==> src/rtl/header_ram_ctrl.sv <==
// Header RAM sequencer: keeps variable-length header frames in a circular buffer,
// drops frames that do not fit as a whole, and reads committed frames back in arrival order.
module header_ram_ctrl #(
    parameter int RAM_WIDTH = 9,
    parameter int RAM_ADRB  = 11,
    parameter int LEN_ADRB  = 3
) (
    input  logic                 clock,
    input  logic                 reset,
    input  logic                 wr_valid,
    input  logic [RAM_WIDTH-1:0] wr_data,
    input  logic                 wr_last,
    input  logic                 rd_start,
    output logic                 rd_busy,
    output logic                 out_valid,
    output logic [RAM_WIDTH-1:0] out_data,
    output logic                 out_last,
    output logic [LEN_ADRB:0]    nframes,
    output logic [RAM_ADRB:0]    nwords,
    output logic                 ovf,
    output logic [7:0]           ovf_cnt,
    output logic                 ram_wea,
    output logic [RAM_ADRB-1:0]  ram_adra,
    output logic [RAM_WIDTH-1:0] ram_dataa,
    output logic                 ram_enb,
    output logic [RAM_ADRB-1:0]  ram_adrb,
    input  logic [RAM_WIDTH-1:0] ram_datab
);

    localparam int                LEN_DEPTH   = 2 ** LEN_ADRB;
    localparam logic [RAM_ADRB:0] FULL_WORDS  = {1'b1, {RAM_ADRB{1'b0}}};
    localparam logic [LEN_ADRB:0] FULL_FRAMES = {1'b1, {LEN_ADRB{1'b0}}};
    localparam logic [RAM_ADRB:0] ONE_W       = {{RAM_ADRB{1'b0}}, 1'b1};
    localparam logic [RAM_ADRB:0] ZERO_W      = {(RAM_ADRB+1){1'b0}};
    localparam logic [LEN_ADRB:0] ONE_F       = {{LEN_ADRB{1'b0}}, 1'b1};
    localparam logic [LEN_ADRB:0] ZERO_F      = {(LEN_ADRB+1){1'b0}};

    typedef enum logic [1:0] {W_IDLE = 2'd0, W_FILL = 2'd1, W_DROP = 2'd2} wstate_t;
    typedef enum logic [1:0] {R_IDLE = 2'd0, R_READ = 2'd1, R_DRAIN = 2'd2} rstate_t;

    wstate_t               wstate_r, wstate_s;
    rstate_t               rstate_r, rstate_s;
    logic [RAM_ADRB-1:0]   wr_ptr_r, cmt_ptr_r, rd_ptr_r;
    logic [RAM_ADRB:0]     len_acc_r, rd_rem_r, nwords_r, nwords_s, len_base_s;
    logic [LEN_ADRB:0]     nframes_r, nframes_s;
    logic [RAM_ADRB:0]     len_mem_r [LEN_DEPTH];
    logic [LEN_ADRB-1:0]   lf_wptr_r, lf_rptr_r;
    logic                  ovf_r;
    logic [7:0]            ovf_cnt_r;
    logic                  words_full_s, frames_full_s, space_s;
    logic                  accept_s, commit_s, drop_end_s, pop_s, issue_s;
    logic                  ram_wea_r, ram_enb_r, enb_last_r;
    logic [RAM_ADRB-1:0]   ram_adra_r, ram_adrb_r;
    logic [RAM_WIDTH-1:0]  ram_dataa_r;
    logic                  out_valid_r, out_last_r, rd_busy_r;

    assign words_full_s  = (nwords_r == FULL_WORDS);
    assign frames_full_s = (nframes_r == FULL_FRAMES);

    // Write FSM state register
    always_ff @(posedge clock or posedge reset) begin
        if (reset) begin
            wstate_r <= W_IDLE;
        end else begin
            wstate_r <= wstate_s;
        end
    end

    // Write FSM next state
    always_comb begin
        wstate_s = wstate_r;
        case (wstate_r)
            W_IDLE: begin
                if (wr_valid && !wr_last) begin
                    wstate_s = space_s ? W_FILL : W_DROP;
                end else begin
                    wstate_s = W_IDLE;
                end
            end
            W_FILL: begin
                if (wr_valid && wr_last) begin
                    wstate_s = W_IDLE;
                end else if (wr_valid && !space_s) begin
                    wstate_s = W_DROP;
                end else begin
                    wstate_s = W_FILL;
                end
            end
            W_DROP: begin
                if (wr_valid && wr_last) begin
                    wstate_s = W_IDLE;
                end else begin
                    wstate_s = W_DROP;
                end
            end
            default: wstate_s = W_IDLE;
        endcase
    end

    // Write FSM outputs: the first word of a frame is stored from W_IDLE already
    always_comb begin
        space_s = 1'b0;
        case (wstate_r)
            W_IDLE:  space_s = !words_full_s && !frames_full_s;
            W_FILL:  space_s = !words_full_s;
            W_DROP:  space_s = 1'b0;
            default: space_s = 1'b0;
        endcase
        accept_s   = wr_valid && space_s;
        commit_s   = accept_s && wr_last;
        drop_end_s = wr_valid && wr_last && !space_s;
        len_base_s = (wstate_r == W_IDLE) ? ZERO_W : len_acc_r;
    end

    // Write pointers, frame length accumulator and length FIFO write side
    always_ff @(posedge clock or posedge reset) begin
        if (reset) begin
            wr_ptr_r  <= '0;
            cmt_ptr_r <= '0;
            len_acc_r <= '0;
            lf_wptr_r <= '0;
        end else begin
            if (drop_end_s) begin
                wr_ptr_r <= cmt_ptr_r;
            end else if (accept_s) begin
                wr_ptr_r <= wr_ptr_r + 1'b1;
            end
            if (commit_s) begin
                cmt_ptr_r <= wr_ptr_r + 1'b1;
                lf_wptr_r <= lf_wptr_r + 1'b1;
            end
            if (accept_s) begin
                len_acc_r <= len_base_s + ONE_W;
            end else if (wstate_r == W_IDLE) begin
                len_acc_r <= ZERO_W;
            end
        end
    end

    // Length FIFO storage, one entry per committed frame
    always_ff @(posedge clock) begin
        if (commit_s) begin
            len_mem_r[lf_wptr_r] <= len_base_s + ONE_W;
        end
    end

    // Read FSM state register
    always_ff @(posedge clock or posedge reset) begin
        if (reset) begin
            rstate_r <= R_IDLE;
        end else begin
            rstate_r <= rstate_s;
        end
    end

    // Read FSM next state
    always_comb begin
        rstate_s = rstate_r;
        case (rstate_r)
            R_IDLE:  rstate_s = pop_s ? R_READ : R_IDLE;
            R_READ:  rstate_s = (rd_rem_r == ONE_W) ? R_DRAIN : R_READ;
            R_DRAIN: rstate_s = R_IDLE;
            default: rstate_s = R_IDLE;
        endcase
    end

    // Read FSM outputs
    always_comb begin
        pop_s   = (rstate_r == R_IDLE) && rd_start && (nframes_r != ZERO_F);
        issue_s = (rstate_r == R_READ);
    end

    // Read pointer, remaining length and length FIFO read side
    always_ff @(posedge clock or posedge reset) begin
        if (reset) begin
            rd_ptr_r  <= '0;
            rd_rem_r  <= '0;
            lf_rptr_r <= '0;
        end else begin
            if (pop_s) begin
                rd_rem_r  <= len_mem_r[lf_rptr_r];
                lf_rptr_r <= lf_rptr_r + 1'b1;
            end else if (issue_s) begin
                rd_rem_r <= rd_rem_r - ONE_W;
            end
            if (issue_s) begin
                rd_ptr_r <= rd_ptr_r + 1'b1;
            end
        end
    end

    // Occupancy: a dropped frame gives back every word it had already stored
    always_comb begin
        nwords_s  = nwords_r + (accept_s ? ONE_W : ZERO_W) - (issue_s ? ONE_W : ZERO_W)
                  - (drop_end_s ? len_base_s : ZERO_W);
        nframes_s = nframes_r + (commit_s ? ONE_F : ZERO_F) - (pop_s ? ONE_F : ZERO_F);
    end

    // Counters and overflow reporting
    always_ff @(posedge clock or posedge reset) begin
        if (reset) begin
            nwords_r  <= '0;
            nframes_r <= '0;
            ovf_r     <= 1'b0;
            ovf_cnt_r <= 8'd0;
        end else begin
            nwords_r  <= nwords_s;
            nframes_r <= nframes_s;
            ovf_r     <= drop_end_s;
            if (drop_end_s && (ovf_cnt_r != 8'd255)) begin
                ovf_cnt_r <= ovf_cnt_r + 8'd1;
            end
        end
    end

    // Registered RAM port drive and output framing
    always_ff @(posedge clock or posedge reset) begin
        if (reset) begin
            ram_wea_r   <= 1'b0;
            ram_adra_r  <= '0;
            ram_dataa_r <= '0;
            ram_enb_r   <= 1'b0;
            ram_adrb_r  <= '0;
            enb_last_r  <= 1'b0;
            out_valid_r <= 1'b0;
            out_last_r  <= 1'b0;
            rd_busy_r   <= 1'b0;
        end else begin
            ram_wea_r   <= accept_s;
            ram_adra_r  <= accept_s ? wr_ptr_r : '0;
            ram_dataa_r <= accept_s ? wr_data : '0;
            ram_enb_r   <= issue_s;
            ram_adrb_r  <= issue_s ? rd_ptr_r : '0;
            enb_last_r  <= issue_s && (rd_rem_r == ONE_W);
            out_valid_r <= ram_enb_r;
            out_last_r  <= enb_last_r;
            rd_busy_r   <= issue_s || ram_enb_r;
        end
    end

    assign ram_wea   = ram_wea_r;
    assign ram_adra  = ram_adra_r;
    assign ram_dataa = ram_dataa_r;
    assign ram_enb   = ram_enb_r;
    assign ram_adrb  = ram_adrb_r;
    assign out_valid = out_valid_r;
    assign out_last  = out_last_r;
    // The RAM output register is the data stage; gate it so idle and reset show zero
    assign out_data  = out_valid_r ? ram_datab : '0;
    assign rd_busy   = rd_busy_r;
    assign nframes   = nframes_r;
    assign nwords    = nwords_r;
    assign ovf       = ovf_r;
    assign ovf_cnt   = ovf_cnt_r;

endmodule

==> config.mk <==
export PLATFORM = ihp-sg13g2
export DESIGN_NAME = header_ram_ctrl
export DESIGN_NICKNAME = d
export VERILOG_FILES = /design/src/rtl/header_ram_ctrl.sv
export SDC_FILE = /design/constraint.sdc
export NUM_CORES = 1
export LEC_CHECK = 0
export BUFFER_PORTS_ARGS = -buffer_cell sg13g2_buf_2
export CORE_MARGIN = 25
export CORE_UTILIZATION = 64
export CTS_CLUSTER_DIAMETER = 40
export DETAILED_ROUTE_END_ITERATION = 10
export GPL_TIMING_DRIVEN = 1
export PLACE_DENSITY = 0.87
export SYNTH_ARGS = -nofsm -noshare
export SYNTH_HDL_FRONTEND = slang
export SYNTH_SLANG_ARGS = --single-unit
==> constraint.sdc <==
create_clock -name clock -period 6.8 [get_ports clock]
set_clock_uncertainty 0.2 [all_clocks]
set_input_delay 0 -clock clock [delete_from_list [all_inputs] [get_ports clock]]
set_output_delay 0 -clock clock [all_outputs]
set_load 0.005 [all_outputs]
==> metrics.md, run 1 <==
| Metric | Value |
|---|---|
| Status | `finished clean` |
| Power density over cell area | `181 mW/mm^2` |
| Number of buffers created by CTS | `43` |
| Switching Power | `1.01 mW` |
| Post-Route Setup TNS | `0 ns` |
| Nets | `1367` |
| Yosys top cell area share | `0.528` |
| Critical path class | `reg2reg` |
| Simple-gate portion of the synthesized area | `0.154` |
| Seq pwr share | `0.500` |
| Pleak | `654 nW` |
| Max Fclk | `349 MHz` |
| HPWL Detailed | `28.2 mm` |
| DRC viols | `0` |
| Final Max Tran Viols | `0` |
| Synth area leaders | `dfrbpq_1 (53%), mux2_1 (7.3%), xnor2_1 (5.0%), mux4_1 (4.6%), o21ai_1 (3.5%)` |
| Sinks on the clock net | `224` |
| Cell Chain, Critical Path | `nor4_2 > nand4_1 > nand2_2 > inv_8 > a221oi_1 > a221oi_1 > or4_1 > a221oi_1 > a21oi_2 > a22oi_1 > xnor2_1` |
| Post-synthesis compound-gate area fraction | `0.0845` |
| Most frequent cells after synthesis | `dfrbpq_1 (224), nor2_1 (97), mux2_1 (84)` |
| Share of cells above drive strength 1 | `0.117` |
| R2R Setup Slk | `3.93 ns` |
| GRT Total Usage | `0.104` |
| Area share of xor/xnor cells in the synthesized design | `0.0692` |
| Largest net degree at the start of global routing | `9` |
| Most frequent cell after synthesis | `dfrbpq_1` |
| Drt via density | `6.60` |
| R2r worst-path depth | `11` |
| Die Ht | `230 um` |
| Area grow syn2layout | `19.2%` |
| Core box area | `0.0319 mm^2` |
| Seq/Total Area, Yosys | `0.528` |
| Comb power frac | `0.167` |
| Longest Clk Path Bufs | `3` |
| Std-Cell Rows | `47` |
| N_taps | `0` |
| Post-CTS Hold Buffers | `17` |
| HP Start | `ram_datab[4]` |
| Crit path DAT | `2.84 ns` |
| Metal2 WL | `22.4 mm` |
| Setup crit end kind | `flip-flop` |
| Die X-Extent | `230 um` |
| 1st-iter DRT viols | `839` |
| RR Startpoint | `nwords[10]` |
| Worst hold-check path type | `in2out` |
| Vias | `9029` |
| Placement Cell Area | `0.0222 mm^2` |
| Synth warn | `1` |
| Global-route wire length before repair | `64.2 mm` |
| Postcts setup bufs | `0` |
| Cells on Worst Hold Path | `3` |
| Unrepaired setup endpoints after global routing | `false` |
| Clk pwr share | `0.332` |
| Syn Area/Cell | `18.9 um^2` |
| Initial antenna violation count | `0` |
| Reg2reg end | `nwords[11]` |
| Most used DFF post-synth | `dfrbpq_1` |
| Crit path max fanout | `8` |
| Main combinational cell family by area after synthesis | `simple AND/OR/NAND/NOR gates` |
| Maximum VDD drop | `1.83 mV` |
| CP startpoint kind | `flip-flop` |
| Min cycle time layout | `2.87 ns` |
| Int Power | `3.47 mW` |
| CTS clk-pin slew, worst paths | `0.02 ns` |
| Starting density of the core | `0.651` |
| Max incr delay on CP | `0.47 ns` |
| DRT Pass-1 Iters | `5` |
| Post-synthesis mux area share | `0.119` |
| Final Hold Viols | `0` |
| Slew @ Worst Pin | `0.916 ns` |
| Post-DRT Antenna Nets | `0` |
| Final setup fails | `0` |
| CTS tree | `built` |
| Root buffer cell | `buf_8` |
| Routability congestion estimate | `0.563` |
| CP Data Required Time | `6.77 ns` |
| Post-synth top area cell | `dfrbpq_1` |
| GRT Residual Overflow | `0` |
| Post-synthesis cell count | `1099` |
| Slew HR | `0.634` |
| Post-Syn Area | `0.0208 mm^2` |
| Period utilization | `0.421` |
| Skew-Pair Late Insertion Delay | `0.30 ns` |
| Max Cap Viol | `0` |
| Origin of the worst setup path | `nwords[10]` |
| Post-route cell area | `0.0248 mm^2` |
| Flops & latches, synth | `224` |
| H-Tree Depth | `3` |
| Slowest stage cell, crit path | `nand4_1` |
| Post-Route WL | `41.6 mm` |
| Input/output buffers | `92` |
| Distinct cells, synth | `36` |
| WL Metal3 | `16.7 mm` |
| Cts repair resizes | `0` |
| Sw Ratio | `0.225` |
| Die area | `0.0530 mm^2` |
| Max-fanout violation count | `0` |
| WL Metal4 | `2.44 mm` |
| IO Pins | `93` |
| Hold path endpoint | `out_data[4]` |
| Vias in the first global route | `8880` |
| Avg WL per Cell | `30.4 um` |
| Most used cell, CP | `a221oi_1` |
| Diode count | `0` |
## worst max path at each step
stage / to / slack (ns) / cells past startpoint
2_1_floorplan: cmt_ptr_r[0] / 4.20 / 1
3_3_place_gp: nwords[11] / 4.12 / 11
3_5_place_dp: nwords[11] / 4.04 / 11
4_1_cts: nwords[11] / 3.99 / 11
5_1_grt: nwords[11] / 3.77 / 11
6_report: nwords[11] / 3.93 / 11
## cell families (layout without fill, tap and decap cells)
family                    Yosys count  in the layout
muxes                             109            109
xor gates and xnor gates           99             99
AOI/OAI and AO/OA                 177            177
buffers and inverters             124            298
DFF                               224            224
and+or+nand+nor                   365            365
other                               1             96
## power groups by stage
| stage | combinational (mW) | clock [mW] | sequential [mW] |
|---|---|---|---|
| 2_1_floorplan | 0.562 | 0 | 2.19 |
| 3_3_place_gp | 0.687 | 0 | 2.23 |
| 3_5_place_dp | 0.709 | 0 | 2.24 |
| 4_1_cts | 0.732 | 1.48 | 2.23 |
| 5_1_grt | 0.818 | 1.54 | 2.26 |
| 6_report | 0.749 | 1.49 | 2.24 |
## sequential cells by signal, summed over array words and instances (netlist names), 2 cells and up
register	flops
nframes	4
lf_wptr_r	3
ram_adrb	11
lf_rptr_r	3
wr_ptr_r	11
rd_ptr_r	11
ovf_cnt	8
cmt_ptr_r	11
ram_adra	11
len_mem_r	96
wstate_r	2
ram_dataa	9
len_acc_r	12
nwords	12
rd_rem_r	12
## worst max-delay path, delay by kind of cell, from the launching register on
family	cells	cell delay, ns
AND/OR/NAND/NOR	4	1.21
AO/OA/AOI/OAI	5	0.92
flip-flops	1	0.23
XOR/XNOR	1	0.11
buffers and inverters	1	0.06
## metrics by stage
stage	hold WS [ns]	setup slack [ns]	util	cells	power (mW)
after detailed placement	-0.0476	4.04	0.696	1282	2.95
final	0.00652	3.93	0.776	1368	4.48
after floorplan	-0.142	4.20	-	1194	2.75
after CTS	0.00162	3.99	0.776	1368	4.45
after global routing	0.0149	3.77	0.776	1368	4.61
after global placement	-0.0485	4.12	0.696	1282	2.92
## final cells by class
type	instances	area, um^2
sequential	224	11000
tie	96	697
clock inverter	16	105
inverter	37	214
clock buffer	53	2190
multi-input combinational	750	8860
fill	1152	7140
timing repair buffer	192	1710
## placed cells by master, fill, tap and decap left out, types with 9 or more instances in the layout
cell	instances
o21ai_1	79
inv_1	46
dlygate4sd3_1	17
xnor2_1	72
buf_16	43
nand2_1	77
and2_1	51
or2_1	9
a22oi_1	13
nand3_1	22
nand2b_1	19
a21o_1	9
dfrbpq_1	224
a21oi_1	59
buf_8	10
mux2_1	84
xor2_1	27
tiehi	96
buf_1	83
nor2_1	97
nor3_1	21
buf_2	92
nand4_1	12
a221oi_1	14
nor2b_1	18
mux4_1	25
## per-layer routing
layer | part of all wire | up-vias | track usage
Metal4 | 0.059 | 15 | 0.00510
Metal2 | 0.54 | 4223 | 0.283
Metal3 | 0.40 | 405 | 0.144
Metal5 | 0.0013 | - | 0
Metal1 | - | 4386 | -
No activity file was read; power rests on OpenSTA's default activity.
==> inputs of run 2 (changes only) <==
--- a/config.mk
+++ b/config.mk
@@ -7,11 +7,11 @@
 export LEC_CHECK = 0
 export BUFFER_PORTS_ARGS = -buffer_cell sg13g2_buf_2
 export CORE_MARGIN = 25
-export CORE_UTILIZATION = 64
+export CORE_UTILIZATION = 54
 export CTS_CLUSTER_DIAMETER = 40
 export DETAILED_ROUTE_END_ITERATION = 10
 export GPL_TIMING_DRIVEN = 1
-export PLACE_DENSITY = 0.87
+export PLACE_DENSITY = 0.78
 export SYNTH_ARGS = -nofsm -noshare
 export SYNTH_HDL_FRONTEND = slang
 export SYNTH_SLANG_ARGS = --single-unit
==> constraint.sdc (replaced) <==
create_clock -name clock -period 2.35 [get_ports clock]
set_clock_uncertainty 0.2 [all_clocks]
set_input_delay 0 -clock clock [delete_from_list [all_inputs] [get_ports clock]]
set_output_delay 0 -clock clock [all_outputs]
set_load 0.005 [all_outputs]
==> metrics.md, run 2 (synthesis results as in run 1) <==
| Metric | Value |
|---|---|
| R2r worst-path depth | `11 (unchanged)` |
| Die area | `0.0606 mm^2 (+14%)` |
| Longest Clk Path Bufs | `3 (unchanged)` |
| WL Metal4 | `1.40 mm (-43%)` |
| Crit path max fanout | `7 (-1)` |
| H-Tree Depth | `3 (unchanged)` |
| DRC viols | `0 (unchanged)` |
| Core Util, Final | `0.687 (-0.0889)` |
| Slew HR | `0.815 (+0.180)` |
| Vias in the first global route | `8968 (+0.99%)` |
| Post-DRT Antenna Nets | `0 (unchanged)` |
| Sequential cell area | `0.0110 mm^2 (about the same)` |
| Max Cap Viol | `0 (unchanged)` |
| Slew @ Worst Pin | `0.465 ns (-0.452 ns)` |
| Post-Route Setup TNS | `0 ns (unchanged)` |
| Unrepaired setup endpoints after global routing | `true` |
| Crit path DAT | `2.27 ns (-0.57 ns)` |
| Max reg flops | `96 (unchanged)` |
| Period utilization | `0.971 (+0.550)` |
| Power density over cell area | `532 mW/mm^2 (+190%)` |
| Nets | `1438 (+5.2%)` |
| Worst hold-check path type | `in2out` |
| CP startpoint kind | `flip-flop` |
| Metal2 WL | `21.9 mm (-2.3%)` |
| Cells on Worst Hold Path | `3 (unchanged)` |
| Placement Cell Area | `0.0225 mm^2 (+1.5%)` |
| Root buffer cell | `buf_8` |
| Final setup fails | `0 (unchanged)` |
| Std-Cell Rows | `51 (+8.5%)` |
| Die X-Extent | `246 um (+6.9%)` |
| Sinks on the clock net | `224 (unchanged)` |
| Routability congestion estimate | `0.590 (+4.8%)` |
| Max Fclk | `438 MHz (+26%)` |
| Pleak | `944 nW (+44%)` |
| Vias | `8944 (-0.94%)` |
| Multi-input gate area | `0.00886 mm^2 (unchanged)` |
| CTS tree | `built` |
| Share of cells above drive strength 1 | `0.139 (+0.0216)` |
| Die Ht | `246 um (+6.9%)` |
| Max-fanout violation count | `0 (unchanged)` |
| Commonest cells after routing, fill and taps aside | `dfrbpq_1 (222), buf_1 (122), buf_2 (106)` |
| Largest net degree at the start of global routing | `9 (unchanged)` |
| N_taps | `0 (unchanged)` |
| HPWL Detailed | `28.3 mm (+0.34%)` |
| WL Metal3 | `17.2 mm (+3.1%)` |
| # fillers | `1628 (+41%)` |
| Post-Route WL | `40.5 mm (-2.6%)` |
| 1st-iter DRT viols | `457 (-46%)` |
| Diode count | `0 (unchanged)` |
| Final Hold Viols | `0 (unchanged)` |
| Reg with most FFs | `len_mem_r` |
| Input/output buffers | `92 (unchanged)` |
| Maximum VDD drop | `14.9 mV (+720%)` |
| Area grow syn2layout | `24.6%` |
| Skew-Pair Late Insertion Delay | `0.31 ns (about the same)` |
| IO Pins | `93 (unchanged)` |
| Starting density of the core | `0.551 (-0.0997)` |
| Critical path class | `reg2reg` |
| GRT Residual Overflow | `0 (unchanged)` |
| Commonest non-fill, non-tap cell in the layout | `dfrbpq_1` |
| Post-route cell area | `0.0259 mm^2 (+4.6%)` |
| Status | `finished clean` |
| CP Data Required Time | `2.34 ns (-4.43 ns)` |
| Global-route wire length before repair | `62.9 mm (-2.1%)` |
| GRT Total Usage | `0.0864 (-0.0177)` |
| Avg WL per Cell | `27.9 um (-8.2%)` |
| Number of buffers created by CTS | `51 (+19%)` |
| Final Max Tran Viols | `0 (unchanged)` |
| Drt via density | `6.16 (-6.6%)` |
| CTS clk-pin slew, worst paths | `0.02 ns (about the same)` |
| Setup crit end kind | `flip-flop` |
| DRT Pass-1 Iters | `5 (unchanged)` |
| Core box area | `0.0377 mm^2 (+18%)` |
| Initial antenna violation count | `0 (unchanged)` |
| Min cycle time layout | `2.28 ns (-0.583 ns)` |
-- run 2: routing by layer --
layer | vias up | global-route usage | share of wire
Metal5 | - | 0 | 0
Metal2 | 4182 | 0.224 | 0.54
Metal3 | 218 | 0.130 | 0.43
Metal4 | 0 | 0.00134 | 0.034
Metal1 | 4544 | - | -
-- run 2: final cells by class --
cell class	instances	share of cell area
inverter	37	0.00834
sequential	224	0.424
clock inverter	24	0.00764
multi-input combinational	750	0.342
timing repair buffer	255	0.0883
tie	96	0.0269
clock buffer	65	0.102
-- run 2: worst paths after layout --
kind | slack [ns] | to | start
hold reg to reg | 0.007 | out_valid | ram_enb
min in group asynchronous | 0.12 | rd_ptr_r[3] | reset
max in group asynchronous | 1.07 | nwords[4] | reset
hold / removal | 0.007 | out_data[2] | ram_datab[2]
setup / recovery | 0.07 | nwords[11] | nwords[2]
setup reg to reg | 0.07 | nwords[11] | nwords[2]
-- run 2: power breakdown --
part | switching (mW) | internal [mW]
Clock | 1.48 | 3.63
Combinational | 1.24 | 1.02
Sequential | 0.306 | 6.09
-- run 2: timing repair --
action	CTS	global route
setup buffers	0	12
hold buffers	26	0
setup endpoints to repair	0	13
resized for setup	0	6
endpoints found under the hold margin	54	0
-- run 2: worst max-delay path: stages, from the launching register on --
cell	delay, ns
dfrbpq_2	0.18
nor4_2	0.20
buf_1	0.12
and4_1	0.28
o21ai_1	0.14
a22oi_1	0.14
a221oi_1	0.08
or4_1	0.26
a221oi_1	0.23
a21oi_2	0.13
a22oi_1	0.10
xnor2_1	0.10
-- run 2: per-stage QoR --
stage	hold WS, ns	power (mW)	setup slack (ns)	std cells
floorplan	-0.142	7.96	0.211	1194
global placement	-0.0491	8.51	0.0863	1324
detailed placement	-0.0491	8.58	0.0334	1324
CTS	0.000938	13.7	0.0256	1439
global route	0.0126	14.2	-0.0719	1451
finish	0.00666	13.8	0.0672	1451
==> inputs of run 3 (changes only) <==
==> constraint.sdc (replaced) <==
create_clock -name clock -period 2.35 [get_ports clock]
set_clock_uncertainty 0.2 [all_clocks]
set_input_delay 0.1175 -clock clock [delete_from_list [all_inputs] [get_ports clock]]
set_output_delay 0.1175 -clock clock [all_outputs]
set_load 0.005 [all_outputs]
==> metrics.md, run 3 (synthesis results as in run 1) <==
| Metric | Value |
|---|---|
| Setup crit end kind | `flip-flop` |
| Input/output buffers | `92 (unchanged)` |
| Metal2 WL | `21.8 mm (-0.51%)` |
| CTS clk-pin slew, worst paths | `0.02 ns (about the same)` |
| Vias | `8725 (-2.4%)` |
| GRT Total Usage | `0.0860 (-0.000422)` |
| DRC viols | `0 (unchanged)` |
| Period utilization | `0.979 (+0.00756)` |
| Origin of the worst setup path | `nwords[9]` |
| Min cycle time layout | `2.30 ns (+0.0178 ns)` |
| Total Power | `13.7 mW (-0.54%)` |
| Post-DRT Antenna Nets | `0 (unchanged)` |
| Std-Cell Rows | `51 (unchanged)` |
| Crit path DAT | `2.29 ns (+0.02 ns)` |
| Largest net degree at the start of global routing | `9 (unchanged)` |
| Max Fclk | `435 MHz (-0.77%)` |
| Skew-Pair Late Insertion Delay | `0.32 ns (about the same)` |
| CP Data Required Time | `2.34 ns (about the same)` |
| CTS tree | `built` |
| Status | `finished clean` |
| Core box area | `0.0377 mm^2 (unchanged)` |
| Starting density of the core | `0.551 (unchanged)` |
| Crit path to | `nwords[10]` |
| Commonest cells after routing, fill and taps aside | `dfrbpq_1 (223), buf_1 (128), buf_2 (100)` |
| Post-Route WL | `39.9 mm (-1.4%)` |
| Avg WL per Cell | `27.7 um (-0.66%)` |
| Max Cap Viol | `0 (unchanged)` |
| Share of cells above drive strength 1 | `0.133 (-0.00519)` |
| # fillers | `1627 (-0.061%)` |
| Switching Power | `3.00 mW (-0.79%)` |
| Max reg flops | `96 (unchanged)` |
| Power density over cell area | `534 mW/mm^2 (+0.31%)` |
| R2R Setup Slk | `0.05 ns (-0.02 ns)` |
| Critical path class | `reg2reg` |
| Nets | `1429 (-0.63%)` |
| Die Ht | `246 um (unchanged)` |
| Number of buffers created by CTS | `52 (+2.0%)` |
| Area grow syn2layout | `23.6%` |
| Commonest non-fill, non-tap cell in the layout | `dfrbpq_1` |
| R2r worst-path depth | `14 (+3)` |
| Routability congestion estimate | `0.589 (-0.24%)` |
| Maximum VDD drop | `15.3 mV (+2.2%)` |
| Die X-Extent | `246 um (unchanged)` |
| Max-fanout violation count | `0 (unchanged)` |
| 1st-iter DRT viols | `507 (+11%)` |
| Reg with most FFs | `len_mem_r` |
| Final Max Tran Viols | `0 (unchanged)` |
| WHS | `0.0161 ns (+0.00940 ns)` |
| Pleak | `956 nW (+1.3%)` |
| Diode count | `0 (unchanged)` |
| Slew HR | `0.792 (-0.0223)` |
| RR Startpoint | `nwords[9]` |
| Global-route wire length before repair | `62.2 mm (-1.1%)` |
| Drt via density | `6.06 (-1.7%)` |
| Slew @ Worst Pin | `0.521 ns (+0.0560 ns)` |
| N_taps | `0 (unchanged)` |
| WL Metal4 | `1.13 mm (-19%)` |
| Crit path max fanout | `5 (-2)` |
| Comb power frac | `0.164 (about the same)` |
| WL Metal3 | `17.0 mm (-1.1%)` |
| HPWL Detailed | `28.9 mm (+2.3%)` |
| Longest Clk Path Bufs | `3 (unchanged)` |
| Root buffer cell | `buf_8` |
| Final Hold Viols | `0 (unchanged)` |
| DRT Pass-1 Iters | `5 (unchanged)` |
| GRT Residual Overflow | `0 (unchanged)` |
| Worst hold-check path type | `reg2reg` |
| Sw Ratio | `0.219 (-0.000533)` |
| H-Tree Depth | `3 (unchanged)` |
| Initial antenna violation count | `0 (unchanged)` |
| Clk pwr share | `0.369 (-0.002)` |
| Final setup fails | `0 (unchanged)` |
| Unrepaired setup endpoints after global routing | `true` |
| CP startpoint kind | `flip-flop` |
| Vias in the first global route | `8789 (-2.0%)` |
| Int Power | `10.7 mW (-0.48%)` |
| IO Pins | `93 (unchanged)` |
| Seq pwr share | `0.467 (+0.002)` |
| Die area | `0.0606 mm^2 (unchanged)` |
| Sinks on the clock net | `224 (unchanged)` |
| Reg2reg end | `nwords[10]` |
==> run 3: changes by cell type in the layout (fill, tap and decap cells not counted) <==
cell | before | now
buf_2 | 106 | 100
inv_1 | 42 | 46
buf_4 | 1 | 3
dlygate4sd3_1 | 26 | 13
inv_4 | 10 | 7
buf_1 | 122 | 128
buf_16 | 51 | 50
dfrbpq_1 | 222 | 223
inv_2 | 8 | 6
dfrbpq_2 | 2 | 1
buf_8 | 14 | 16
==> run 3: timing repair <==
action / in CTS / in global routing
hold buffers: 13 / 0
setup buffers: 0 / 9
hold endpoints to repair: 22 / 0
resized for setup: 0 / 4
setup endpoints to repair: 0 / 12
==> run 3: worst min path at each step <==
stage | startpoint | end | slack (ns) | cells after the start
3_3_place_gp | ram_enb | out_valid | 0.004 | 0
5_1_grt | ram_enb | out_valid | 0.02 | 0
4_1_cts | ram_enb | out_valid | 0.005 | 0
2_1_floorplan | enb_last_r | out_last | 0.001 | 0
3_5_place_dp | ram_enb | out_valid | 0.008 | 0
6_report | ram_enb | out_valid | 0.02 | 0
==> run 3: layout make-up <==
class                   count  area [um^2]  share of cell area
inverters                  37          216             0.00841
clock buffers              65         2620               0.102
repair buffers            245         2120              0.0824
tie cells                  96          697              0.0272
clock inverters            23          172             0.00672
multi-input cells         750         8860               0.345
flip-flops and latches    224        11000               0.428
==> run 3: metal layers <==
layer,track usage,vias up,share of wire
Metal5,0,-,0
Metal4,0.00120,0,0.028
Metal3,0.133,208,0.43
Metal2,0.219,3989,0.55
Metal1,-,4528,-
==> run 3: critical path: stages (launching register included) <==
cell and delay (ns):
dfrbpq_1 0.19, nor4_2 0.19, nand4_1 0.13, buf_4 0.12, buf_8 0.08, nand2_2 0.06, inv_8 0.04, a221oi_1 0.19
a221oi_1 0.14, or4_1 0.25, buf_1 0.09, a221oi_1 0.20, buf_1 0.12, or3_1 0.09, nand3_1 0.09
==> run 3: per-stage QoR <==
stage	cell area (um^2)	util	cells	worst slack [ns]	setup TNS, ns
2_1_floorplan	21500	-	1194	0.211	0
3_3_place_gp	22600	0.599	1330	0.107	0
3_5_place_dp	22600	0.599	1330	0.0662	0
4_1_cts	25600	0.679	1431	0.0533	0
5_1_grt	25700	0.681	1440	-0.0607	-0.119
6_report	25700	0.681	1440	0.0494	0
==> run 3: power by group through the flow <==
stage | sequential (mW) | combinational (mW) | clock, mW
after floorplan | 6.33 | 1.63 | 0
after global placement | 6.39 | 2.14 | 0
after detailed placement | 6.42 | 2.17 | 0
after CTS | 6.38 | 2.22 | 5.07
after global routing | 6.44 | 2.48 | 5.23
final | 6.39 | 2.25 | 5.05
